## src/rtl/phy_clk_sw_pkg.sv

```systemverilog
// rtl/phy_clk_sw_pkg.sv - shared types and constants for the PHY clock-source switch controller
package phy_clk_sw_pkg;

  localparam int CNT_W          = 8;
  localparam int DRAIN_CYC_DEF  = 4;
  localparam int SETTLE_CYC_DEF = 8;

  typedef enum logic [2:0] {
    ST_IDLE,
    ST_DRAIN,
    ST_SETTLE,
    ST_DONE,
    ST_STOPPED
  } sw_state_t;

endpackage

```

## src/rtl/phy_clk_sw_ctrl_if.sv

```systemverilog
// rtl/phy_clk_sw_ctrl_if.sv - request/acknowledge and gate-enable bundle of the clock switch
interface phy_clk_sw_ctrl_if;

  logic sw_req;
  logic sel_req;
  logic clk_stop;
  logic en0;
  logic en1;
  logic cur_sel;
  logic sw_busy;
  logic sw_ack;

  modport master (
    output sw_req, sel_req, clk_stop,
    input  en0, en1, cur_sel, sw_busy, sw_ack
  );

  modport slave (
    input  sw_req, sel_req, clk_stop,
    output en0, en1, cur_sel, sw_busy, sw_ack
  );

endinterface

```

## src/rtl/phy_clk_sw_cnt.sv

```systemverilog
// rtl/phy_clk_sw_cnt.sv - loadable down-counter with zero flag; saturates at zero
module phy_clk_sw_cnt
  import phy_clk_sw_pkg::*;
(
  input  logic             clk,
  input  logic             rst,
  input  logic             load,
  input  logic [CNT_W-1:0] load_val,
  input  logic             dec,
  output logic             zero
);

  logic [CNT_W-1:0] cnt_q;

  always_ff @(posedge clk) begin
    if (rst) begin
      cnt_q <= '0;
    end else if (load) begin
      cnt_q <= load_val;
    end else if (dec && (cnt_q != '0)) begin
      cnt_q <= cnt_q - CNT_W'(1);
    end
  end

  assign zero = (cnt_q == '0);

endmodule

```

## src/rtl/phy_clk_sw_ctrl.sv

```systemverilog
// rtl/phy_clk_sw_ctrl.sv - glitch-free clock source switch sequencer: drain both gates, enable target, settle, ack
module phy_clk_sw_ctrl
  import phy_clk_sw_pkg::*;
#(
  parameter int DRAIN_CYC  = DRAIN_CYC_DEF,
  parameter int SETTLE_CYC = SETTLE_CYC_DEF
) (
  input  logic             clk,
  input  logic             rst,
  phy_clk_sw_ctrl_if.slave sw
);

  if ((DRAIN_CYC < 1) || (DRAIN_CYC > 255)) begin : g_bad_drain
    $error("DRAIN_CYC must be within 1..255");
  end
  if ((SETTLE_CYC < 1) || (SETTLE_CYC > 255)) begin : g_bad_settle
    $error("SETTLE_CYC must be within 1..255");
  end

  // Counter is loaded with N-1 so a state lasts exactly N cycles.
  localparam logic [CNT_W-1:0] DRAIN_LD  = CNT_W'(DRAIN_CYC - 1);
  localparam logic [CNT_W-1:0] SETTLE_LD = CNT_W'(SETTLE_CYC - 1);

  sw_state_t        state_q, state_d;
  logic             en0_q, en0_d, en1_q, en1_d;
  logic             sel_q, sel_d, tgt_q, tgt_d;
  logic             busy_q, busy_d, ack_q, ack_d;
  logic             cnt_load, cnt_dec, cnt_zero;
  logic [CNT_W-1:0] cnt_load_val;

  phy_clk_sw_cnt u_cnt (
    .clk      (clk),
    .rst      (rst),
    .load     (cnt_load),
    .load_val (cnt_load_val),
    .dec      (cnt_dec),
    .zero     (cnt_zero)
  );

  always_ff @(posedge clk) begin
    if (rst) begin
      state_q <= ST_IDLE;
      en0_q   <= 1'b1;
      en1_q   <= 1'b0;
      sel_q   <= 1'b0;
      tgt_q   <= 1'b0;
      busy_q  <= 1'b0;
      ack_q   <= 1'b0;
    end else begin
      state_q <= state_d;
      en0_q   <= en0_d;
      en1_q   <= en1_d;
      sel_q   <= sel_d;
      tgt_q   <= tgt_d;
      busy_q  <= busy_d;
      ack_q   <= ack_d;
    end
  end

  always_comb begin
    state_d = state_q;
    unique case (state_q)
      ST_IDLE: begin
        if (sw.clk_stop)    state_d = ST_STOPPED;
        else if (sw.sw_req) state_d = (sw.sel_req != sel_q) ? ST_DRAIN : ST_DONE;
      end
      ST_DRAIN:   if (cnt_zero)     state_d = ST_SETTLE;
      ST_SETTLE:  if (cnt_zero)     state_d = ST_DONE;
      ST_DONE:    if (!sw.sw_req)   state_d = ST_IDLE;
      ST_STOPPED: if (!sw.clk_stop) state_d = ST_IDLE;
      default:                      state_d = ST_IDLE;
    endcase
  end

  // Next values of the registered outputs; clk_stop outranks sw_req in IDLE.
  always_comb begin
    en0_d        = en0_q;
    en1_d        = en1_q;
    sel_d        = sel_q;
    tgt_d        = tgt_q;
    busy_d       = busy_q;
    ack_d        = ack_q;
    cnt_load     = 1'b0;
    cnt_load_val = DRAIN_LD;
    cnt_dec      = (state_q == ST_DRAIN) || (state_q == ST_SETTLE);
    unique case (state_q)
      ST_IDLE: begin
        if (sw.clk_stop) begin
          en0_d = 1'b0;
          en1_d = 1'b0;
        end else if (sw.sw_req) begin
          if (sw.sel_req != sel_q) begin
            en0_d    = 1'b0;
            en1_d    = 1'b0;
            busy_d   = 1'b1;
            tgt_d    = sw.sel_req;
            cnt_load = 1'b1;
          end else begin
            ack_d = 1'b1;
          end
        end
      end
      ST_DRAIN: begin
        if (cnt_zero) begin
          en0_d        = !tgt_q;
          en1_d        = tgt_q;
          sel_d        = tgt_q;
          cnt_load     = 1'b1;
          cnt_load_val = SETTLE_LD;
        end
      end
      ST_SETTLE: begin
        if (cnt_zero) begin
          busy_d = 1'b0;
          ack_d  = 1'b1;
        end
      end
      ST_DONE: begin
        if (!sw.sw_req) ack_d = 1'b0;
      end
      ST_STOPPED: begin
        if (!sw.clk_stop) begin
          en0_d = !sel_q;
          en1_d = sel_q;
        end
      end
      default: ;
    endcase
  end

  assign sw.en0     = en0_q;
  assign sw.en1     = en1_q;
  assign sw.cur_sel = sel_q;
  assign sw.sw_busy = busy_q;
  assign sw.sw_ack  = ack_q;

endmodule

```

## src/flat_wrapper.sv

```systemverilog
// flat-port wrapper written by rule: the top's interface ports become plain ports
module phy_clk_sw_ctrl_flat import phy_clk_sw_pkg::*;
#(
  parameter int DRAIN_CYC  = DRAIN_CYC_DEF,
  parameter int SETTLE_CYC = SETTLE_CYC_DEF
)
  (clk, rst, sw_sw_req, sw_sel_req, sw_clk_stop, sw_en0, sw_en1, sw_cur_sel, sw_sw_busy, sw_sw_ack);
  phy_clk_sw_ctrl_if sw_i ();
  input  logic clk;
  input  logic rst;
  input wire logic [$bits(sw_i.sw_req)-1:0] sw_sw_req;
  input wire logic [$bits(sw_i.sel_req)-1:0] sw_sel_req;
  input wire logic [$bits(sw_i.clk_stop)-1:0] sw_clk_stop;
  output wire logic [$bits(sw_i.en0)-1:0] sw_en0;
  output wire logic [$bits(sw_i.en1)-1:0] sw_en1;
  output wire logic [$bits(sw_i.cur_sel)-1:0] sw_cur_sel;
  output wire logic [$bits(sw_i.sw_busy)-1:0] sw_sw_busy;
  output wire logic [$bits(sw_i.sw_ack)-1:0] sw_sw_ack;
  assign sw_i.sw_req = sw_sw_req;
  assign sw_i.sel_req = sw_sel_req;
  assign sw_i.clk_stop = sw_clk_stop;
  assign sw_en0 = sw_i.en0;
  assign sw_en1 = sw_i.en1;
  assign sw_cur_sel = sw_i.cur_sel;
  assign sw_sw_busy = sw_i.sw_busy;
  assign sw_sw_ack = sw_i.sw_ack;
  phy_clk_sw_ctrl #(.DRAIN_CYC(DRAIN_CYC), .SETTLE_CYC(SETTLE_CYC)) u_core (.clk(clk), .rst(rst), .sw(sw_i));
endmodule
```

## config.mk

```make
export PLATFORM = asap7
export DESIGN_NAME = phy_clk_sw_ctrl_flat
export DESIGN_NICKNAME = d
export VERILOG_FILES = /design/src/rtl/phy_clk_sw_pkg.sv /design/src/rtl/phy_clk_sw_ctrl_if.sv /design/src/rtl/phy_clk_sw_cnt.sv /design/src/rtl/phy_clk_sw_ctrl.sv /design/src/flat_wrapper.sv
export SDC_FILE = /design/constraint.sdc
export NUM_CORES = 1
export LEC_CHECK = 0
export ABC_CLOCK_PERIOD_IN_PS = 357
export BUFFER_PORTS_ARGS = -buffer_cell BUFx2_ASAP7_75t_R
export CORE_ASPECT_RATIO = 0.7
export CORE_UTILIZATION = 60
export CORNER = TC
export CTS_CLUSTER_SIZE = 20
export DETAILED_ROUTE_END_ITERATION = 8
export GPL_TIMING_DRIVEN = 0
export PLACE_DENSITY = 0.86
export SYNTH_ARGS = -nofsm -noshare
export SYNTH_HDL_FRONTEND = slang
export SYNTH_SLANG_ARGS = --single-unit
export TNS_END_PERCENT = 30
```

## constraint.sdc

```tcl
# times in ps, capacitances in fF
create_clock -name clk -period 357 [get_ports clk]
set_input_delay 35.7 -clock clk [delete_from_list [all_inputs] [get_ports clk]]
set_output_delay 35.7 -clock clk [all_outputs]
set_load 5 [all_outputs]
```

## asap7_excerpts/config.mk

```make
# Some lines of asap7/config.mk
# A value set with ?= is a default, which the design's own settings replace.
export DONT_USE_CELLS          = *x1p*_ASAP7* *xp*_ASAP7*
export DONT_USE_CELLS          += SDF* ICG*
export PLACE_DENSITY ?= 0.60
export MIN_ROUTING_LAYER       ?= M2
export MIN_CLK_ROUTING_LAYER   ?= M4
export MAX_ROUTING_LAYER       ?= M7
```

## asap7_excerpts/tech.lef

```lef
# Some lines of asap7/lef/asap7_tech_1x_201209.lef
LAYER M1
  TYPE ROUTING ;
  DIRECTION VERTICAL ;
  PITCH 0.036 ;
  WIDTH 0.018 ;
END M1
LAYER M2
  TYPE ROUTING ;
  DIRECTION HORIZONTAL ;
  WIDTH 0.018 ;
  PITCH 0.045 0.036 ;
END M2
LAYER M3
  TYPE ROUTING ;
  DIRECTION VERTICAL ;
  PITCH 0.036 ;
  WIDTH 0.018 ;
END M3
LAYER M4
  TYPE ROUTING ;
  DIRECTION HORIZONTAL ;
  PITCH 0.048 ;
  WIDTH 0.024 ;
END M4
LAYER M5
  TYPE ROUTING ;
  DIRECTION VERTICAL ;
  PITCH 0.048 ;
  WIDTH 0.024 ;
END M5
LAYER M6
  TYPE ROUTING ;
  DIRECTION HORIZONTAL ;
  PITCH 0.064 ;
  WIDTH 0.032 ;
END M6
LAYER M7
  TYPE ROUTING ;
  DIRECTION VERTICAL ;
  PITCH 0.064 ;
  WIDTH 0.032 ;
  TYPE ROUTING ;
  DIRECTION VERTICAL ;
END M7
# Some lines of asap7/lef/asap7sc7p5t_28_R_1x_220121a.lef
SITE asap7sc7p5t
  CLASS CORE ;
  SIZE 0.054 BY 0.270 ;
END asap7sc7p5t
```

## asap7_excerpts/setRC.tcl

```tcl
# Some lines of asap7/setRC.tcl
# Resistance in kohm and capacitance in fF, per um of wire. Final timing uses extracted values instead.
set_layer_rc -layer M2 -resistance 4.62311E-02 -capacitance 1.84542E-01
set_layer_rc -layer M3 -resistance 3.63251E-02 -capacitance 1.53955E-01
set_layer_rc -layer M4 -resistance 2.03083E-02 -capacitance 1.89434E-01
set_layer_rc -layer M5 -resistance 1.93005E-02 -capacitance 1.71593E-01
set_layer_rc -layer M6 -resistance 1.18619E-02 -capacitance 1.76146E-01
set_layer_rc -layer M7 -resistance 1.25311E-02 -capacitance 1.47030E-01
set_wire_rc -signal -resistance 3.23151E-02 -capacitance 1.73323E-01
set_wire_rc -clock -resistance 5.13971E-02 -capacitance 1.44549E-01
```

## asap7_excerpts/cells.lib

```liberty
/* Parts of the Liberty data used for synthesis and timing (excerpt, values as in the source).
   Cells: for some kinds of gate, the type with the most total area after synthesis of the first
   run. Some cells of the worst setup path after synthesis of the first run are included. Delay
   tables are given for some arcs of that path, cut to the rows and columns near its slews and
   loads. Units and nominal conditions, the same in each file, are given once. Other cells,
   attributes and tables are omitted. */
/* asap7/lib/NLDM/asap7sc7p5t_AO_RVT_TT_nldm_211120.lib.gz */
library (asap7sc7p5t_AO_RVT_TT_nldm_211120) {
  delay_model : table_lookup;
  capacitive_load_unit (1,ff);
  leakage_power_unit : "1pW";
  time_unit : "1ps";
  voltage_unit : "1V";
  nom_temperature : 25;
  nom_voltage : 0.7;
  operating_conditions (PVT_0P7V_25C) {
    process : 1;
    temperature : 25;
    voltage : 0.7;
  }
  lu_table_template (delay_template_7x7_x1) {
    variable_1 : input_net_transition;
    variable_2 : total_output_net_capacitance;
  }
  cell (AO21x1_ASAP7_75t_R) {
    area : 0.08748;
    leakage_power () {
      value : 121.333;
    }
    pin (Y) {
      direction : output;
      function : "(A1 * A2) + (B)";
      max_capacitance : 46.08;
    }
    pin (A1) {
      direction : input;
      capacitance : 0.556025;
    }
    pin (A2) {
      direction : input;
      capacitance : 0.57002;
    }
    pin (B) {
      direction : input;
      capacitance : 0.570737;
    }
  }
  cell (AOI211x1_ASAP7_75t_R) {
    area : 0.17496;
    pin (Y) {
      direction : output;
      function : "(!A1 * !B * !C) + (!A2 * !B * !C)";
      max_capacitance : 46.08;
      timing () {
        related_pin : "A2";
        timing_sense : negative_unate;
        timing_type : combinational;
        cell_fall (delay_template_7x7_x1) {
          index_1 ("20, 40, 80");
          index_2 ("2.88, 5.76");
          values ( \
            "32.1728, 48.5665", \
            "38.8025, 55.4117", \
            "50.7297, 68.9828" \
          );
        }
      }
    }
    pin (A1) {
      direction : input;
      capacitance : 0.821352;
    }
    pin (A2) {
      direction : input;
      capacitance : 0.905058;
    }
    pin (B) {
      direction : input;
      capacitance : 0.880672;
    }
    pin (C) {
      direction : input;
      capacitance : 0.96419;
    }
  }
  cell (AOI21x1_ASAP7_75t_R) {
    area : 0.11664;
    pin (Y) {
      direction : output;
      function : "(!A1 * !B) + (!A2 * !B)";
      max_capacitance : 23.04;
      timing () {
        related_pin : "A2";
        timing_sense : negative_unate;
        timing_type : combinational;
        cell_rise (delay_template_7x7_x1) {
          index_1 ("5, 10, 20");
          index_2 ("0.36, 0.72");
          values ( \
            "8.81627, 10.2534", \
            "10.205, 11.6247", \
            "12.4691, 14.1163" \
          );
        }
      }
    }
    pin (A1) {
      direction : input;
      capacitance : 1.11252;
    }
    pin (A2) {
      direction : input;
      capacitance : 0.963289;
    }
    pin (B) {
      direction : input;
      capacitance : 1.13437;
    }
  }
}
/* asap7/lib/NLDM/asap7sc7p5t_OA_RVT_TT_nldm_211120.lib.gz */
library (asap7sc7p5t_OA_RVT_TT_nldm_211120) {
  lu_table_template (delay_template_7x7_x1) {
    variable_1 : input_net_transition;
    variable_2 : total_output_net_capacitance;
  }
  cell (OA211x2_ASAP7_75t_R) {
    area : 0.11664;
    leakage_power () {
      value : 158.446;
    }
    pin (Y) {
      direction : output;
      function : "(A1 * B * C) + (A2 * B * C)";
      max_capacitance : 92.16;
    }
    pin (A1) {
      direction : input;
      capacitance : 0.488092;
    }
    pin (A2) {
      direction : input;
      capacitance : 0.516908;
    }
    pin (B) {
      direction : input;
      capacitance : 0.393812;
    }
    pin (C) {
      direction : input;
      capacitance : 0.404454;
    }
  }
  cell (OA21x2_ASAP7_75t_R) {
    area : 0.10206;
    pin (Y) {
      direction : output;
      function : "(A1 * B) + (A2 * B)";
      max_capacitance : 92.16;
      timing () {
        related_pin : "A2";
        timing_sense : positive_unate;
        timing_type : combinational;
        cell_rise (delay_template_7x7_x1) {
          index_1 ("10, 20, 40");
          index_2 ("1.44, 2.88, 5.76");
          values ( \
            "21.9589, 25.6327, 31.9927", \
            "25.0815, 28.7889, 35.1427", \
            "30.4579, 34.2161, 40.6171" \
          );
        }
      }
    }
    pin (A1) {
      direction : input;
      capacitance : 0.554684;
    }
    pin (A2) {
      direction : input;
      capacitance : 0.584891;
    }
    pin (B) {
      direction : input;
      capacitance : 0.572654;
    }
  }
}
/* asap7/lib/NLDM/asap7sc7p5t_SEQ_RVT_TT_nldm_220123.lib */
library (asap7sc7p5t_SEQ_RVT_TT_nldm_220123) {
  lu_table_template (delay_template_7x7) {
    variable_1 : input_net_transition;
    variable_2 : total_output_net_capacitance;
  }
  cell (DFFHQNx1_ASAP7_75t_R) {
    area : 0.2916;
    leakage_power () {
      value : 229.737;
    }
    pin (QN) {
      direction : output;
      function : "IQN";
      max_capacitance : 46.08;
      timing () {
        related_pin : "CLK";
        timing_sense : non_unate;
        timing_type : rising_edge;
        cell_rise (delay_template_7x7) {
          index_1 ("5, 10");
          index_2 ("2.88, 5.76");
          values ( \
            "59.6949, 73.0025", \
            "61.4278, 74.7336" \
          );
        }
      }
    }
    pin (CLK) {
      direction : input;
      capacitance : 0.474736;
    }
    pin (D) {
      direction : input;
      capacitance : 0.558822;
    }
    ff (IQN,IQNN) {
      clocked_on : "CLK";
      next_state : "!D";
    }
  }
}
/* asap7/lib/NLDM/asap7sc7p5t_SIMPLE_RVT_TT_nldm_211120.lib.gz */
library (asap7sc7p5t_SIMPLE_RVT_TT_nldm_211120) {
  lu_table_template (delay_template_7x7_x1) {
    variable_1 : input_net_transition;
    variable_2 : total_output_net_capacitance;
  }
  cell (AND2x2_ASAP7_75t_R) {
    area : 0.08748;
    pin (Y) {
      direction : output;
      function : "(A * B)";
      max_capacitance : 92.16;
      timing () {
        related_pin : "B";
        timing_sense : positive_unate;
        timing_type : combinational;
        cell_fall (delay_template_7x7_x1) {
          index_1 ("40, 80");
          index_2 ("2.88, 5.76");
          values ( \
            "34.0313, 39.3245", \
            "43.3393, 48.9381" \
          );
        }
      }
    }
    pin (A) {
      direction : input;
      capacitance : 0.483326;
    }
    pin (B) {
      direction : input;
      capacitance : 0.526322;
    }
  }
  cell (AND4x2_ASAP7_75t_R) {
    area : 0.11664;
    pin (Y) {
      direction : output;
      function : "(A * B * C * D)";
      max_capacitance : 92.16;
      timing () {
        related_pin : "A";
        timing_sense : positive_unate;
        timing_type : combinational;
        cell_rise (delay_template_7x7_x1) {
          index_1 ("40, 80");
          index_2 ("2.88, 5.76");
          values ( \
            "46.9299, 54.574", \
            "55.9796, 63.7898" \
          );
        }
      }
    }
    pin (A) {
      direction : input;
      capacitance : 0.594102;
    }
    pin (B) {
      direction : input;
      capacitance : 0.551155;
    }
    pin (C) {
      direction : input;
      capacitance : 0.548683;
    }
    pin (D) {
      direction : input;
      capacitance : 0.565816;
    }
  }
}
```

======== Word level (Yosys, flattened, before mapping) ========
Index checks and enable logic that the tools add are counted.
operators by class
  $add $sub $neg .......................... 1
  equality and inequality tests ........... 15
  muxes and demuxes ....................... 37
  bitwise gates (word level) .............. 1
  reduce and logical (&&, ||, !) cells .... 17
operator list
  kind                 number
  $mux 8               3
  $mux 3               7
  $mux 1               20
  $pmux 3 s5           1
  $reduce_and 5->1     3
  $ne 2x2->1 const B   5
  $pmux 1 s3           3
  $logic_not 8->1      1
  $reduce_bool 8->1    1
  $sub 8x1->8 const B  1
  $eq 3x2->1 const B   2
  $ne 2x1->1 const B   3
  $reduce_and 6->1     1
  $reduce_bool 3->1    2
  $pmux 1 s2           2
  $reduce_and 4->1     1
  $reduce_bool 2->1    2
  $eq 3x1->1 const B   1
  $eq 3x3->1 const B   1
  $logic_not 3->1      1
  $ne 3x2->1 const B   1
  $ne 3x3->1 const B   1
  $logic_not 1->1      2
  $mux 2               1
  5 further kinds      5
storage, ports and cells
  flip-flop bits (word level) ............. 17
  bits of input ports ..................... 5
  output and inout port bits .............. 5
  word-level logic and storage cells ...... 79

======== Longest topological paths before layout ========
Gate-level depths: netlist of the first run.
  depth after elaboration ................. 6
  mapped depth ............................ 7
  gate-level depth less buffers ........... 5

======== By module ========
Synthesis of the first run repeated with hierarchy kept, for this count alone.
second synthesis, totals
  cell total of the unflattened synthesis .. 150
  area, all modules ....................... 18.094 um^2
modules (own cells, without submodules)
  module           instances  cells each  area each (um^2)  sequential area each (um^2)
  phy_clk_sw_ctrl  1          86          9.929             2.624
  phy_clk_sw_cnt   1          64          8.165             2.333

======== Worst setup path before layout of the first run ========
Ideal clock, no wire load.
  kind .................................... flip-flop to flip-flop
  from .................................... register u_core.u_cnt.cnt_q[4]
  to ...................................... register u_core.u_cnt.cnt_q[5]
  library setup time ...................... 18.2 ps
  arrival time ............................ 235.3 ps
  data required time ...................... 338.8 ps
  slack ................................... 103.5 ps
  stages on the path, launching flop included .. 6
  buffers on the path ..................... 0
  clock period less this slack ............ 253.5 ps
  cells stage by stage .................... DFFHQNx1 -> AND4x2 -> AOI211x1 -> AND2x2 -> AOI21x1 -> OA21x2
on the way
  word-level cells in the longest chain between the ends .. 4
  elaborated cells on any way between the ends .. 9
RTL lines
  what                                                                 RTL line              source
  start, declared                                                      phy_clk_sw_cnt.sv:13  logic [CNT_W-1:0] cnt_q;
  start signal, assigned                                               phy_clk_sw_cnt.sv:19  cnt_q <= load_val;
  start signal, assigned                                               phy_clk_sw_cnt.sv:21  cnt_q <= cnt_q - CNT_W'(1);
  parallel branches: the longest is 4 deep, another holds $sub 8x1->8  --
Parallel ways; which one is timed is not known. The select of a mux whose other input is x is not followed.
A chain may end at the register's enable or synchronous reset.

======== Worst setup path after layout of the first run ========
  from .................................... register u_core.u_cnt.cnt_q[0]
  to ...................................... register u_core.u_cnt.cnt_q[4]
Same word-level chain as after synthesis.

======== The excerpt's cells in the synthesized netlist of the first run ========
cells by type
  library cell                   number  area of all instances (um^2)
  DFFHQNx1                       17      4.957
  OA211x2                        7       0.816
  AO21x1                         8       0.700
  AND2x2                         7       0.612
  AOI21x1                        5       0.583
  OA21x2                         5       0.510
  AOI211x1                       2       0.350
  AND4x2                         2       0.233
  types not in the excerpt (22)  68      6.342
  all cells                      121     15.105

======== Worst setup path after synthesis of the first run, arc by arc ========
Ideal clock, no wire load.
launch
  kind .................................... flip-flop to flip-flop
  clock arrival at the launching flip-flop .. 0.0 ps
arc by arc
  library cell  pins     edge in and out  input slew (ps)  fanout  load capacitance (fF)  cell delay (ps)  arrival at the output (ps)
  DFFHQNx1      CLK->QN  rise->rise       0.0              4       3.69                   61.7             61.7
  AND4x2        A->Y     rise->rise       43.8             4       3.02                   48.2             109.9
  AOI211x1      A2->Y    rise->fall       24.4             7       5.31                   47.5             157.4
  AND2x2        B->Y     fall->fall       76.5             3       3.06                   42.9             200.2
  AOI21x1       A2->Y    fall->rise       17.5             1       0.58                   12.9             213.1
  OA21x2        A2->Y    rise->rise       17.8             1       0.56                   22.1             235.3
end of the path
  arrival time ............................ 235.3 ps
  data required time ...................... 338.8 ps
  slack ................................... 103.5 ps

==> results of run 1 <==
-- report_power, final --
part | leakage, nW | internal, W | switching, W
logic | 10.8 | 0.000102 | 0.000114
registers | 3.79 | 0.0000880 | 0.0000137
clock network | 0.273 | 0.0000114 | 0.0000174
-- kinds of logic after synthesis --
family	count (synthesis)	share of synthesized area (%)
XOR/XNOR	5	5.502
flip-flops	17	32.82
buffers and inverters	21	8.784
AND/OR/NAND/NOR	46	29.05
AO/OA/AOI/OAI	32	23.84
-- flip-flops by register name, summed over array words and instances (netlist names) --
register            flops
u_core.state_q          3
u_core.sw.cur_sel       1
u_core.sw.en0           1
u_core.sw.en1           1
u_core.sw.sw_ack        1
u_core.sw.sw_busy       1
u_core.tgt_q            1
u_core.u_cnt.cnt_q      8
-- worst max-delay path: stages, from the launching register on --
cell and delay [ps]:
DFFHQNx1 74, AND4x2 53, AOI211x1 53, AND2x2 47
XNOR2x1 16, AND2x4 22
-- per-stage QoR --
stage / utilization, % / hold slack, ps / area, µm² / power (W)
after floorplan: - / 46.11 / 15.10 / 0.0002947
after global placement: 68.85 / 61.79 / 16.56 / 0.0003147
after detailed placement: 68.85 / 62.54 / 16.56 / 0.0003188
after CTS: 70.06 / 8.097 / 16.85 / 0.0003469
after global routing: 70.06 / 6.811 / 16.85 / 0.0003600
final: 70.06 / 9.122 / 16.85 / 0.0003471
-- synth_stat cells (2+ instances only) --
library cell  count  share of area [%]
AND4x2            2                1.5
AO21x1            8                4.6
OA21x2            5                3.4
OAI21x1           2                1.5
NOR3x1            2                2.1
OA211x2           7                5.4
AND2x2            7                4.1
BUFx6f            2                1.9
AND4x1            2                1.4
NOR2x1            5                2.9
AND3x1            6                3.5
AOI21x1           5                3.9
XNOR2x2           3                3.2
XNOR2x1           2                2.3
DFFHQNx1         17                 33
OR2x2             3                1.7
OR4x1             3                2.0
NAND2x1           7                4.1
INVx1            15                4.3
AOI211x1          2                2.3
OR3x1             7                4.1
-- placed cells by master, fill, tap and decap left out --
master     n
AOI211x1   2
AO21x1     8
INVx5      1
AND2x2     7
AND4x1     2
OA22x2     1
NOR2x1     5
AO221x1    1
XNOR2x2    3
OAI21x1    2
NOR3x1     2
OR4x1      3
BUFx3      1
OR2x2      3
BUFx4f     1
AND3x1     6
AND5x1     1
AOI21x1    5
BUFx6f     2
XNOR2x1    2
OA21x2     5
OA211x2    7
AND4x2     2
OR3x1      7
AND2x4     1
AO32x1     1
INVx1     15
DFFHQNx1  17
BUFx2     13
NAND2x1    7
-- area by class of cell --
cell class	count	area [µm²]	area share, %
plain buffers	5	0.5686	3.374
clock buffers	4	0.2916	1.730
inverters	16	0.7582	4.498
multi-input cells	83	8.821	52.34
flip-flops and latches	17	4.957	29.41
well taps	30	0.8748	5.190
repair buffers	8	0.5832	3.460
-- routing by layer --
metal	track usage, %	vias to the layer above	wire length, µm	part of all wire (%)
M1	-	439	-	-
M4	3.519	8	32	12
M6	0	0	0	0
M5	2.574	0	7	2.6
M7	0	-	0	0
M2	15.76	557	102	37
M3	15.44	64	130	48
-- worst min path at each step --
stage                startpoint               endpoint  slack [ps]  cells after the start
floorplan           sw_clk_stop      u_core.state_q[2]          46                      1
global placement            rst  u_core.u_cnt.cnt_q[2]          62                      2
detailed placement          rst  u_core.u_cnt.cnt_q[2]          63                      2
CTS                         rst  u_core.u_cnt.cnt_q[2]           8                      2
global route                rst  u_core.u_cnt.cnt_q[2]           7                      2
finish                      rst      u_core.sw.sw_busy           9                      2
==> results.cfg, run 1 <==
[outcome]
outcome = finished clean

[timing]
worst_pin_slew_ps = 94.67
layout_setup_ws_ps = 79.66
rsz0062_at_grt = false
slew_viol_final = 0
post-route-period-util_pct = 77.69
hold_viol_final = 0
finalSetupTns_ps = 0
fin_worst_skew_ps = 3.286
setup_viol = 0
slew_headroom_pct = 70.42
finalCriticalPeriod_ps = 277.3
max_clock_freq_ghz = 3.606

[cells_and_area]
synthToLayoutAreaGrowth_pct = 11.58
fillers = 120
stdcell_count = 163
drive_gt1_share_pct = 35.34
diodes = 0
layout.nets = 139

[routing]
post-route-drc-count = 0
drt-total-wl_um = 273
vias = 1068
first_pass_iters = 3
drt_iter0_drc = 24
via_per_inst = 6.552
wire_per_inst_um = 1.675
ant_nets = 0

[floorplanning]
core_area_um2 = 24.06
dieArea_um2 = 49.55
die_h_um = 6.197
io_pins = 10
row_count = 15
die_w_um = 7.996
initial_core_util_pct = 62.79

[grt]
grt_max_degree = 11
grt-ovfl-total = 0
grt_pass1_wl_um = 453
track_usage_pct = 7.630
grt_pass1_vias = 995

[synthesis]
async_reset_ff_share_pct = 0
avgSynthCellArea_um2 = 0.1248
ys.warnings.count = 1
synthesis.nets = 126
ys_seq_elements = 17
ys.flop_type = DFFHQNx1
yosysUniqueCellTypes = 30
synthCells = 121
yosysSeqAreaShare_pct = 32.82
synth_area_um2 = 15.11

[clocking]
cts.sinks = 17
htree_levels = 1
clk_latency_ps = 45
cts_tree = done
cts_buffers = 3
cts-resized-gates = 0
postCtsSetupBuffers = 0
postCtsHoldBufs = 0
cts-root-buf = BUFx2
cts_buffer_depth = 2
path_clk_slew_ps = 29

[setup_path]
startpoint = u_core.u_cnt.cnt_q[0]
required_ps = 391
crit_fanout = 7
setup.worst_path.end = u_core.u_cnt.cnt_q[4]
crit_type = reg2reg
end_kind = register
r2r-end = u_core.u_cnt.cnt_q[4]
crit_arrival_ps = 312
rrSetupSlack_ps = 80
cp-start-kind = register
reg2regPathDepth = 5
rr_startpoint = u_core.u_cnt.cnt_q[0]

[min_path]
hp-class = in2reg

[run]
maxCapViolations = 0

[placement]
dp_hpwl_um = 210.5
dp_cells = 159
gp_congestion = 0.4927
pre_cts_slack_ps = 83.29
portBuffers = 8

[power]
powerDensity_nw_per_um2 = 20590
vdd_drop_max_mv = 3.732
power.leakage_nw = 14.90
Note: power is estimated with default switching activity, not from simulation.
==> run 2, diff against run 1 <==
--- a/config.mk
+++ b/config.mk
@@ -5,15 +5,16 @@
 export SDC_FILE = /design/constraint.sdc
 export NUM_CORES = 1
 export LEC_CHECK = 0
-export ABC_CLOCK_PERIOD_IN_PS = 357
+export ABC_AREA = 1
+export ABC_CLOCK_PERIOD_IN_PS = 275
 export BUFFER_PORTS_ARGS = -buffer_cell BUFx2_ASAP7_75t_R
 export CORE_ASPECT_RATIO = 0.7
-export CORE_UTILIZATION = 60
+export CORE_UTILIZATION = 59
 export CORNER = TC
 export CTS_CLUSTER_SIZE = 20
 export DETAILED_ROUTE_END_ITERATION = 8
 export GPL_TIMING_DRIVEN = 0
-export PLACE_DENSITY = 0.86
+export PLACE_DENSITY = 0.84
 export SYNTH_ARGS = -nofsm -noshare
 export SYNTH_HDL_FRONTEND = slang
 export SYNTH_SLANG_ARGS = --single-unit
==> constraint.sdc (replaced) <==
# times in ps, capacitances in fF
create_clock -name clk -period 275 [get_ports clk]
set_input_delay 27.5 -clock clk [delete_from_list [all_inputs] [get_ports clk]]
set_output_delay 27.5 -clock clk [all_outputs]
set_load 5 [all_outputs]
==> run 2 against run 1 <==
Against the previous run: clock skew increased by 0.46 ps; global-route usage is 1.0 points lower; critical path depth grew 2; synthesized cell count increased by 16%; cell count rose by 14%; maximum frequency grew 5.8%; final area grew 16%; utilization about the same; clock-buffer cell count unchanged; flip-flop and latch count is the same; non-clock buffer count unchanged; first-iteration DRC count rose by 4.2%; largest cell class unchanged; largest power group unchanged.
==> results.cfg, run 2 <==
[cells_and_area]
final_util_pct = 70.05
layout.nets = 160
layout_commonest_cell = INVx1
diodes = 0
synthToLayoutAreaGrowth_pct = 11.34
largest-register = u_core.u_cnt.cnt_q
fillers = 140
reg_top3 = u_core.u_cnt.cnt_q (8), u_core.state_q (3)
largest_reg_flops = 8
final_cell_mix = INVx1 (21), DFFHQNx1 (15), NAND2x1 (14), BUFx2 (14), AOI21x1 (14)
multi_input_area_um2 = 10.89
drive_gt1_share_pct = 34.42
seqCellArea_um2 = 4.986

[setup_path]
crit_fanout = 5
crit_family = flip-flops
worst-path-buf-inv = 2
cp-start-kind = register
end_kind = register
crit_arrival_ps = 293
cpMostUsedCell = NAND3x2
required_ps = 306
worstPathCellList = NAND3x2 > INVx2 > NAND3x2 > OAI21x1 > NOR2x1 > INVx1 > AOI21x1
crit_type = reg2reg
critical_path.slowest_cell = DFFHQNx2
cp_slowest_stage_delay_ps = 86

[placement]
dp_hpwl_um = 218
portBuffers = 9
gp_congestion = 0.4674

[synthesis]
ys.warnings.count = 1
yosysUniqueCellTypes = 35
yosysTopAreaCellShare_pct = 28.15
synth_compound_area_share_pct = 26.49
ys.flop_type = DFFHQNx1
synthCells = 140
yosysMostFrequentCell = INVx1
yosysSeqAreaShare_pct = 28.15
post-synth-top-area-cell = DFFHQNx1
synth_comb_area_leader = simple AND/OR/NAND/NOR gates
synthesis.nets = 145
async_reset_ff_share_pct = 0
ys_top_cells_by_count = INVx1 (21), DFFHQNx1 (17), AOI21x1 (14), NAND2x1 (14), NOR2x1 (12)
synth_area_um2 = 17.61
ys_seq_elements = 17
synth_simple_gate_area_share_pct = 33.53
avgSynthCellArea_um2 = 0.1258
synth_area_leaders = DFFHQNx1 (28%), AOI21x1 (9.3%), NAND2x1 (7.0%), NOR2x1 (6.0%), INVx1 (5.2%)
synthXorXnorAreaFrac_pct = 1.821
synth_adder_area_share_pct = 0

[floorplanning]
row_count = 16
io_pins = 10
die_h_um = 6.571
core_area_um2 = 27.99
dieArea_um2 = 56.05
die_w_um = 8.530
initial_core_util_pct = 62.92

[timing]
fin_worst_skew_ps = 3.741
max_clock_freq_ghz = 3.817
hold_viol_final = 0
slew_headroom_pct = 81.84
finalCriticalPeriod_ps = 262.0
finalSetupTns_ps = 0
slew_viol_final = 0
setup_viol = 0
rsz0062_at_grt = false
worst_pin_slew_ps = 58.11
post-route-period-util_pct = 95.28

[clocking]
cts_buffer_depth = 2
path_clk_slew_ps = 29
cts.sinks = 17
cts-root-buf = BUFx2
cts_tree = done
clk_latency_ps = 44
htree_levels = 1
cts_buffers = 3

[routing]
wire_per_inst_um = 1.387
post-route-drc-count = 0
drt-total-wl_um = 258
ant_nets = 0
vias = 1137
drt_iter0_drc = 25
first_pass_iters = 2
via_per_inst = 6.113

[power]
vdd_drop_max_mv = 4.946
pwr-share-seq_pct = 28.1
p_int_w = 0.0002559
powerDensity_nw_per_um2 = 25660
combPwrFrac_pct = 64.6
clkPwrFrac_pct = 7.3
p_sw_w = 0.0002472
sw_frac_of_total_pct = 49.13
power.leakage_nw = 16.91

[grt]
grt-ovfl-total = 0
grt_pass1_vias = 1091
grt_pass1_wl_um = 462
grt_max_degree = 11
track_usage_pct = 6.607

[min_path]
hp-class = in2reg

[outcome]
outcome = finished clean

[run]
maxCapViolations = 0
## run 2: path summary, 6_finish.rpt
check / cells after the start / to / start / slack [ps]
worst max register to register: 7 / u_core.u_cnt.cnt_q[6] / u_core.state_q[1] / 13
worst max-delay path: 7 / u_core.u_cnt.cnt_q[6] / u_core.state_q[1] / 13
worst min-delay path: 3 / u_core.state_q[1] / sw_sw_req / 24
worst min register to register: 1 / u_core.sw.sw_ack / u_core.sw.sw_ack / 52
## run 2: kinds of logic (layout without fill, tap and decap cells)
family | after synthesis | count (layout)
AO/OA/AOI/OAI | 41 | 41
AND/OR/NAND/NOR | 51 | 51
buffers and inverters | 29 | 43
XOR/XNOR | 2 | 2
flip-flops | 17 | 17
## run 2: repair_timing
| action | in CTS | in global routing |
|---|---|---|
| setup buffers | 0 | 1 |
| hold buffers | 0 | 0 |
| resized for setup | 0 | 2 |
| endpoints found under the setup margin | 0 | 6 |
## run 2: worst min-delay path: stages
cell and delay [ps]:
BUFx2 19, AOI22x1 19, AOI211x1 20
## run 2: routing by layer
metal | routed length (µm) | part of all wire [%] | track usage [%] | vias up
M3 | 113 | 44 | 12.20 | 54
M1 | - | - | - | 482
M6 | 0 | 0 | 0 | 0
M7 | 0 | 0 | 0 | -
M2 | 117 | 45 | 16.05 | 595
M4 | 24 | 9.3 | 3.079 | 6
M5 | 2 | 0.78 | 0.8814 | 0
## run 2: per-stage QoR
step / hold WS (ps) / total power, W / std cells / worst slack [ps] / cell area [µm²]
4_1_cts: 22.30 / 0.0005029 / 185 / 1.938 / 19.49
6_report: 23.54 / 0.0005031 / 186 / 12.98 / 19.61
2_1_floorplan: 48.25 / 0.0004349 / 140 / 19.78 / 17.61
3_5_place_dp: 53.29 / 0.0004682 / 181 / 5.508 / 19.20
5_1_grt: 19.32 / 0.0005237 / 186 / 3.171 / 19.61
3_3_place_gp: 52.82 / 0.0004637 / 181 / 5.937 / 19.20
## run 2: layout make-up
| class | instances | area share [%] |
|---|---|---|
| Clock buffer | 4 | 1.487 |
| Sequential cell | 17 | 25.43 |
| Timing Repair Buffer | 10 | 3.792 |
| Buffer | 3 | 2.454 |
| Inverter | 26 | 6.543 |
| Tap cell | 32 | 4.758 |
| Multi-Input combinational cell | 94 | 55.54 |
## run 2: power by group through the flow
stage | clock network (W) | registers (W) | logic (W)
after floorplan | 0 | 0.000142 | 0.000293
after global placement | 0 | 0.000144 | 0.000319
after detailed placement | 0 | 0.000145 | 0.000323
after CTS | 0.0000379 | 0.000141 | 0.000324
after global routing | 0.0000412 | 0.000143 | 0.000339
final | 0.0000368 | 0.000142 | 0.000325
==> run 3, diff against run 2 <==
--- a/config.mk
+++ b/config.mk
@@ -9,13 +9,16 @@
 export ABC_CLOCK_PERIOD_IN_PS = 275
 export BUFFER_PORTS_ARGS = -buffer_cell BUFx2_ASAP7_75t_R
 export CORE_ASPECT_RATIO = 0.7
-export CORE_UTILIZATION = 59
+export CORE_UTILIZATION = 60
 export CORNER = TC
 export CTS_CLUSTER_SIZE = 20
 export DETAILED_ROUTE_END_ITERATION = 8
 export GPL_TIMING_DRIVEN = 0
-export PLACE_DENSITY = 0.84
+export PLACE_DENSITY = 0.85
+export SETUP_SLACK_MARGIN = 15.0
 export SYNTH_ARGS = -nofsm -noshare
 export SYNTH_HDL_FRONTEND = slang
+export SYNTH_HIERARCHICAL = 1
+export SYNTH_MINIMUM_KEEP_SIZE = 0
 export SYNTH_SLANG_ARGS = --single-unit
 export TNS_END_PERCENT = 30
==> run 3 against run 2 <==
Against the previous run: area after synthesis increased by 15%; maximum frequency shrank 3.4%; global-route usage is 1.1 points higher; flip-flop and latch count unchanged; clock power grew 6.3%; critical path type unchanged; largest cell class unchanged; largest power group unchanged; highest routed layer unchanged.
==> results.cfg, run 3 <==
[floorplanning]
initial_core_util_pct = 64.06
io_pins = 10
row_count = 17
core_area_um2 = 31.73
die_h_um = 6.869
dieArea_um2 = 61.52
die_w_um = 8.956

[cells_and_area]
largest_reg_flops = 8
final_cell_mix = INVx1 (22), NAND2x1 (22), BUFx3 (22)
reg_top3 = u_core/u_cnt/cnt_q (8), u_core/state_q (3)
diodes = 0
largest-register = u_core/u_cnt/cnt_q
synthToLayoutAreaGrowth_pct = 24.32
layout.nets = 219
fillers = 132
final_util_pct = 79.64
drive_gt1_share_pct = 39.91

[clocking]
cts_buffers = 3
cts.sinks = 17
htree_levels = 1
cts_buffer_depth = 2
clk_latency_ps = 46
cts-root-buf = BUFx2
cts_tree = done
path_clk_slew_ps = 32

[synthesis]
yosysUniqueCellTypes = 30
synth_area_leaders = DFFHQNx1 (24%), NAND2x1 (10%), AOI21x1 (8.0%), OAI21x1 (8.0%), NOR2x1 (5.6%)
avgSynthCellArea_um2 = 0.1189
ys_top_cells_by_count = INVx1 (25), NAND2x1 (24), DFFHQNx1 (17), AOI21x1 (14), OAI21x1 (14)
synth_area_um2 = 20.33
yosysMostFrequentCell = INVx1
ys_seq_elements = 17
yosysTopAreaCellShare_pct = 24.39
ys.warnings.count = 34
synthCells = 171
async_reset_ff_share_pct = 0
post-synth-top-area-cell = DFFHQNx1
ys.flop_type = DFFHQNx1
yosysSeqAreaShare_pct = 24.39

[setup_path]
rrSetupSlack_ps = 4
crit_type = reg2reg
cp-start-kind = register
crit_fanout = 5
rr_startpoint = u_core/state_q[1]
crit_arrival_ps = 304
r2r-end = u_core/u_cnt/cnt_q[2]
required_ps = 308
reg2regPathDepth = 9
end_kind = register

[power]
power.leakage_nw = 22.65
design_power_total_w = 0.0008133
powerDensity_nw_per_um2 = 32190
vdd_drop_max_mv = 8.068

[placement]
portBuffers = 8
gp_congestion = 0.4720
dp_hpwl_um = 254.8

[routing]
dr_wl_m4_um = 38
drt-total-wl_um = 375
post-route-drc-count = 0
wl_m3_um = 180
first_pass_iters = 2
ant_nets = 0
via_per_inst = 6.158
vias = 1521
drt_iter0_drc = 24
wire_per_inst_um = 1.518
m2_length_um = 151

[run]
maxCapViolations = 0

[grt]
grt_max_degree = 10
grt_pass1_wl_um = 619
grt-ovfl-total = 0
track_usage_pct = 7.710
grt_pass1_vias = 1455

[min_path]
min_path_cells = 3
whs_endpoint = u_core/tgt_q
hp-class = in2reg
hp-start = sw_sel_req

[timing]
post-route-period-util_pct = 98.68
fin_worst_skew_ps = 3.621
slew_headroom_pct = 82.51
whs_ps = 2.584
max_clock_freq_ghz = 3.685
slew_viol_final = 0
setup_viol = 0
finalCriticalPeriod_ps = 271.4
hold_viol_final = 0
rsz0062_at_grt = true
worst_pin_slew_ps = 55.97

[outcome]
outcome = finished clean
[run 3: metrics by stage]
| step | area, µm² | cells | setup WS [ps] | TNS (ps) |
|---|---|---|---|---|
| 4_1_cts | 24.71 | 243 | 7.927 | 0 |
| 2_1_floorplan | 20.76 | 176 | -11.30 | -64.91 |
| 6_report | 25.27 | 247 | 3.632 | 0 |
| 3_3_place_gp | 22.34 | 218 | -28.40 | -176.6 |
| 3_5_place_dp | 22.34 | 218 | -33.31 | -213.3 |
| 5_1_grt | 25.27 | 247 | -2.495 | -5.118 |
[run 3: worst max-delay path, cell delays in order, from the launching register on]
cell	delay, ps
DFFHQNx2	84
NAND2x2	24
NOR2x2	19
OR2x2	28
BUFx6f	18
NAND2x2	20
NAND2x2	19
INVx4	17
NAND2x1	13
AOI21x1	12
[run 3: area by class of cell]
type | count | area [µm²] | share of cell area, %
plain buffers | 6 | 0.8165 | 3.231
clock buffers | 4 | 0.2916 | 1.154
flip-flops and latches | 17 | 4.986 | 19.73
tie cells | 7 | 0.3062 | 1.212
multi-input cells | 117 | 13.47 | 53.32
inverters | 29 | 1.473 | 5.828
well taps | 34 | 0.9914 | 3.924
repair buffers | 33 | 2.931 | 11.60
[run 3: logic make-up after synthesis]
| family | synth area share [%] |
|---|---|
| AO/OA/AOI/OAI | 25.18 |
| AND/OR/NAND/NOR | 36.44 |
| buffers and inverters | 10.40 |
| XOR/XNOR | 3.156 |
| flip-flops | 24.39 |
| other | 0.4304 |
[run 3: report_power, final]
| group | internal, W | switching, W | leakage [nW] |
|---|---|---|---|
| Combinational | 0.000269 | 0.000354 | 18.5 |
| Sequential | 0.000127 | 0.0000235 | 3.91 |
| Clock | 0.0000149 | 0.0000242 | 0.273 |
| Total | 0.000411 | 0.000402 | 22.7 |
[run 3: worst max-delay path by stage]
stage,end,start,slack [ps],cells after the start
floorplan,u_core/u_cnt/cnt_q[0],u_core/u_cnt/cnt_q[1],-11,12
global placement,u_core/u_cnt/cnt_q[0],u_core/u_cnt/cnt_q[1],-28,12
detailed placement,u_core/u_cnt/cnt_q[0],u_core/u_cnt/cnt_q[1],-33,12
CTS,u_core/u_cnt/cnt_q[6],u_core/state_q[2],8,10
global route,u_core/u_cnt/cnt_q[2],u_core/state_q[1],-2,9
finish,u_core/u_cnt/cnt_q[2],u_core/state_q[1],4,9
[run 3: what timing repair did]
action | in CTS | in global routing
endpoints found under the hold margin | 3 | 0
setup buffers | 20 | 4
hold buffers | 1 | 0
gates resized for setup | 4 | 4
pin swaps | 8 | 15
setup endpoints to repair | 13 | 13
[run 3: metal layers]
| metal | global-route usage (%) | vias to the layer above | share of wire [%] |
|---|---|---|---|
| M1 | - | 618 | - |
| M2 | 18.89 | 817 | 40 |
| M3 | 14.08 | 77 | 48 |
| M4 | 3.469 | 9 | 10 |
| M5 | 1.247 | 0 | 1.1 |
| M6 | 0 | 0 | 0 |
| M7 | 0 | - | 0 |
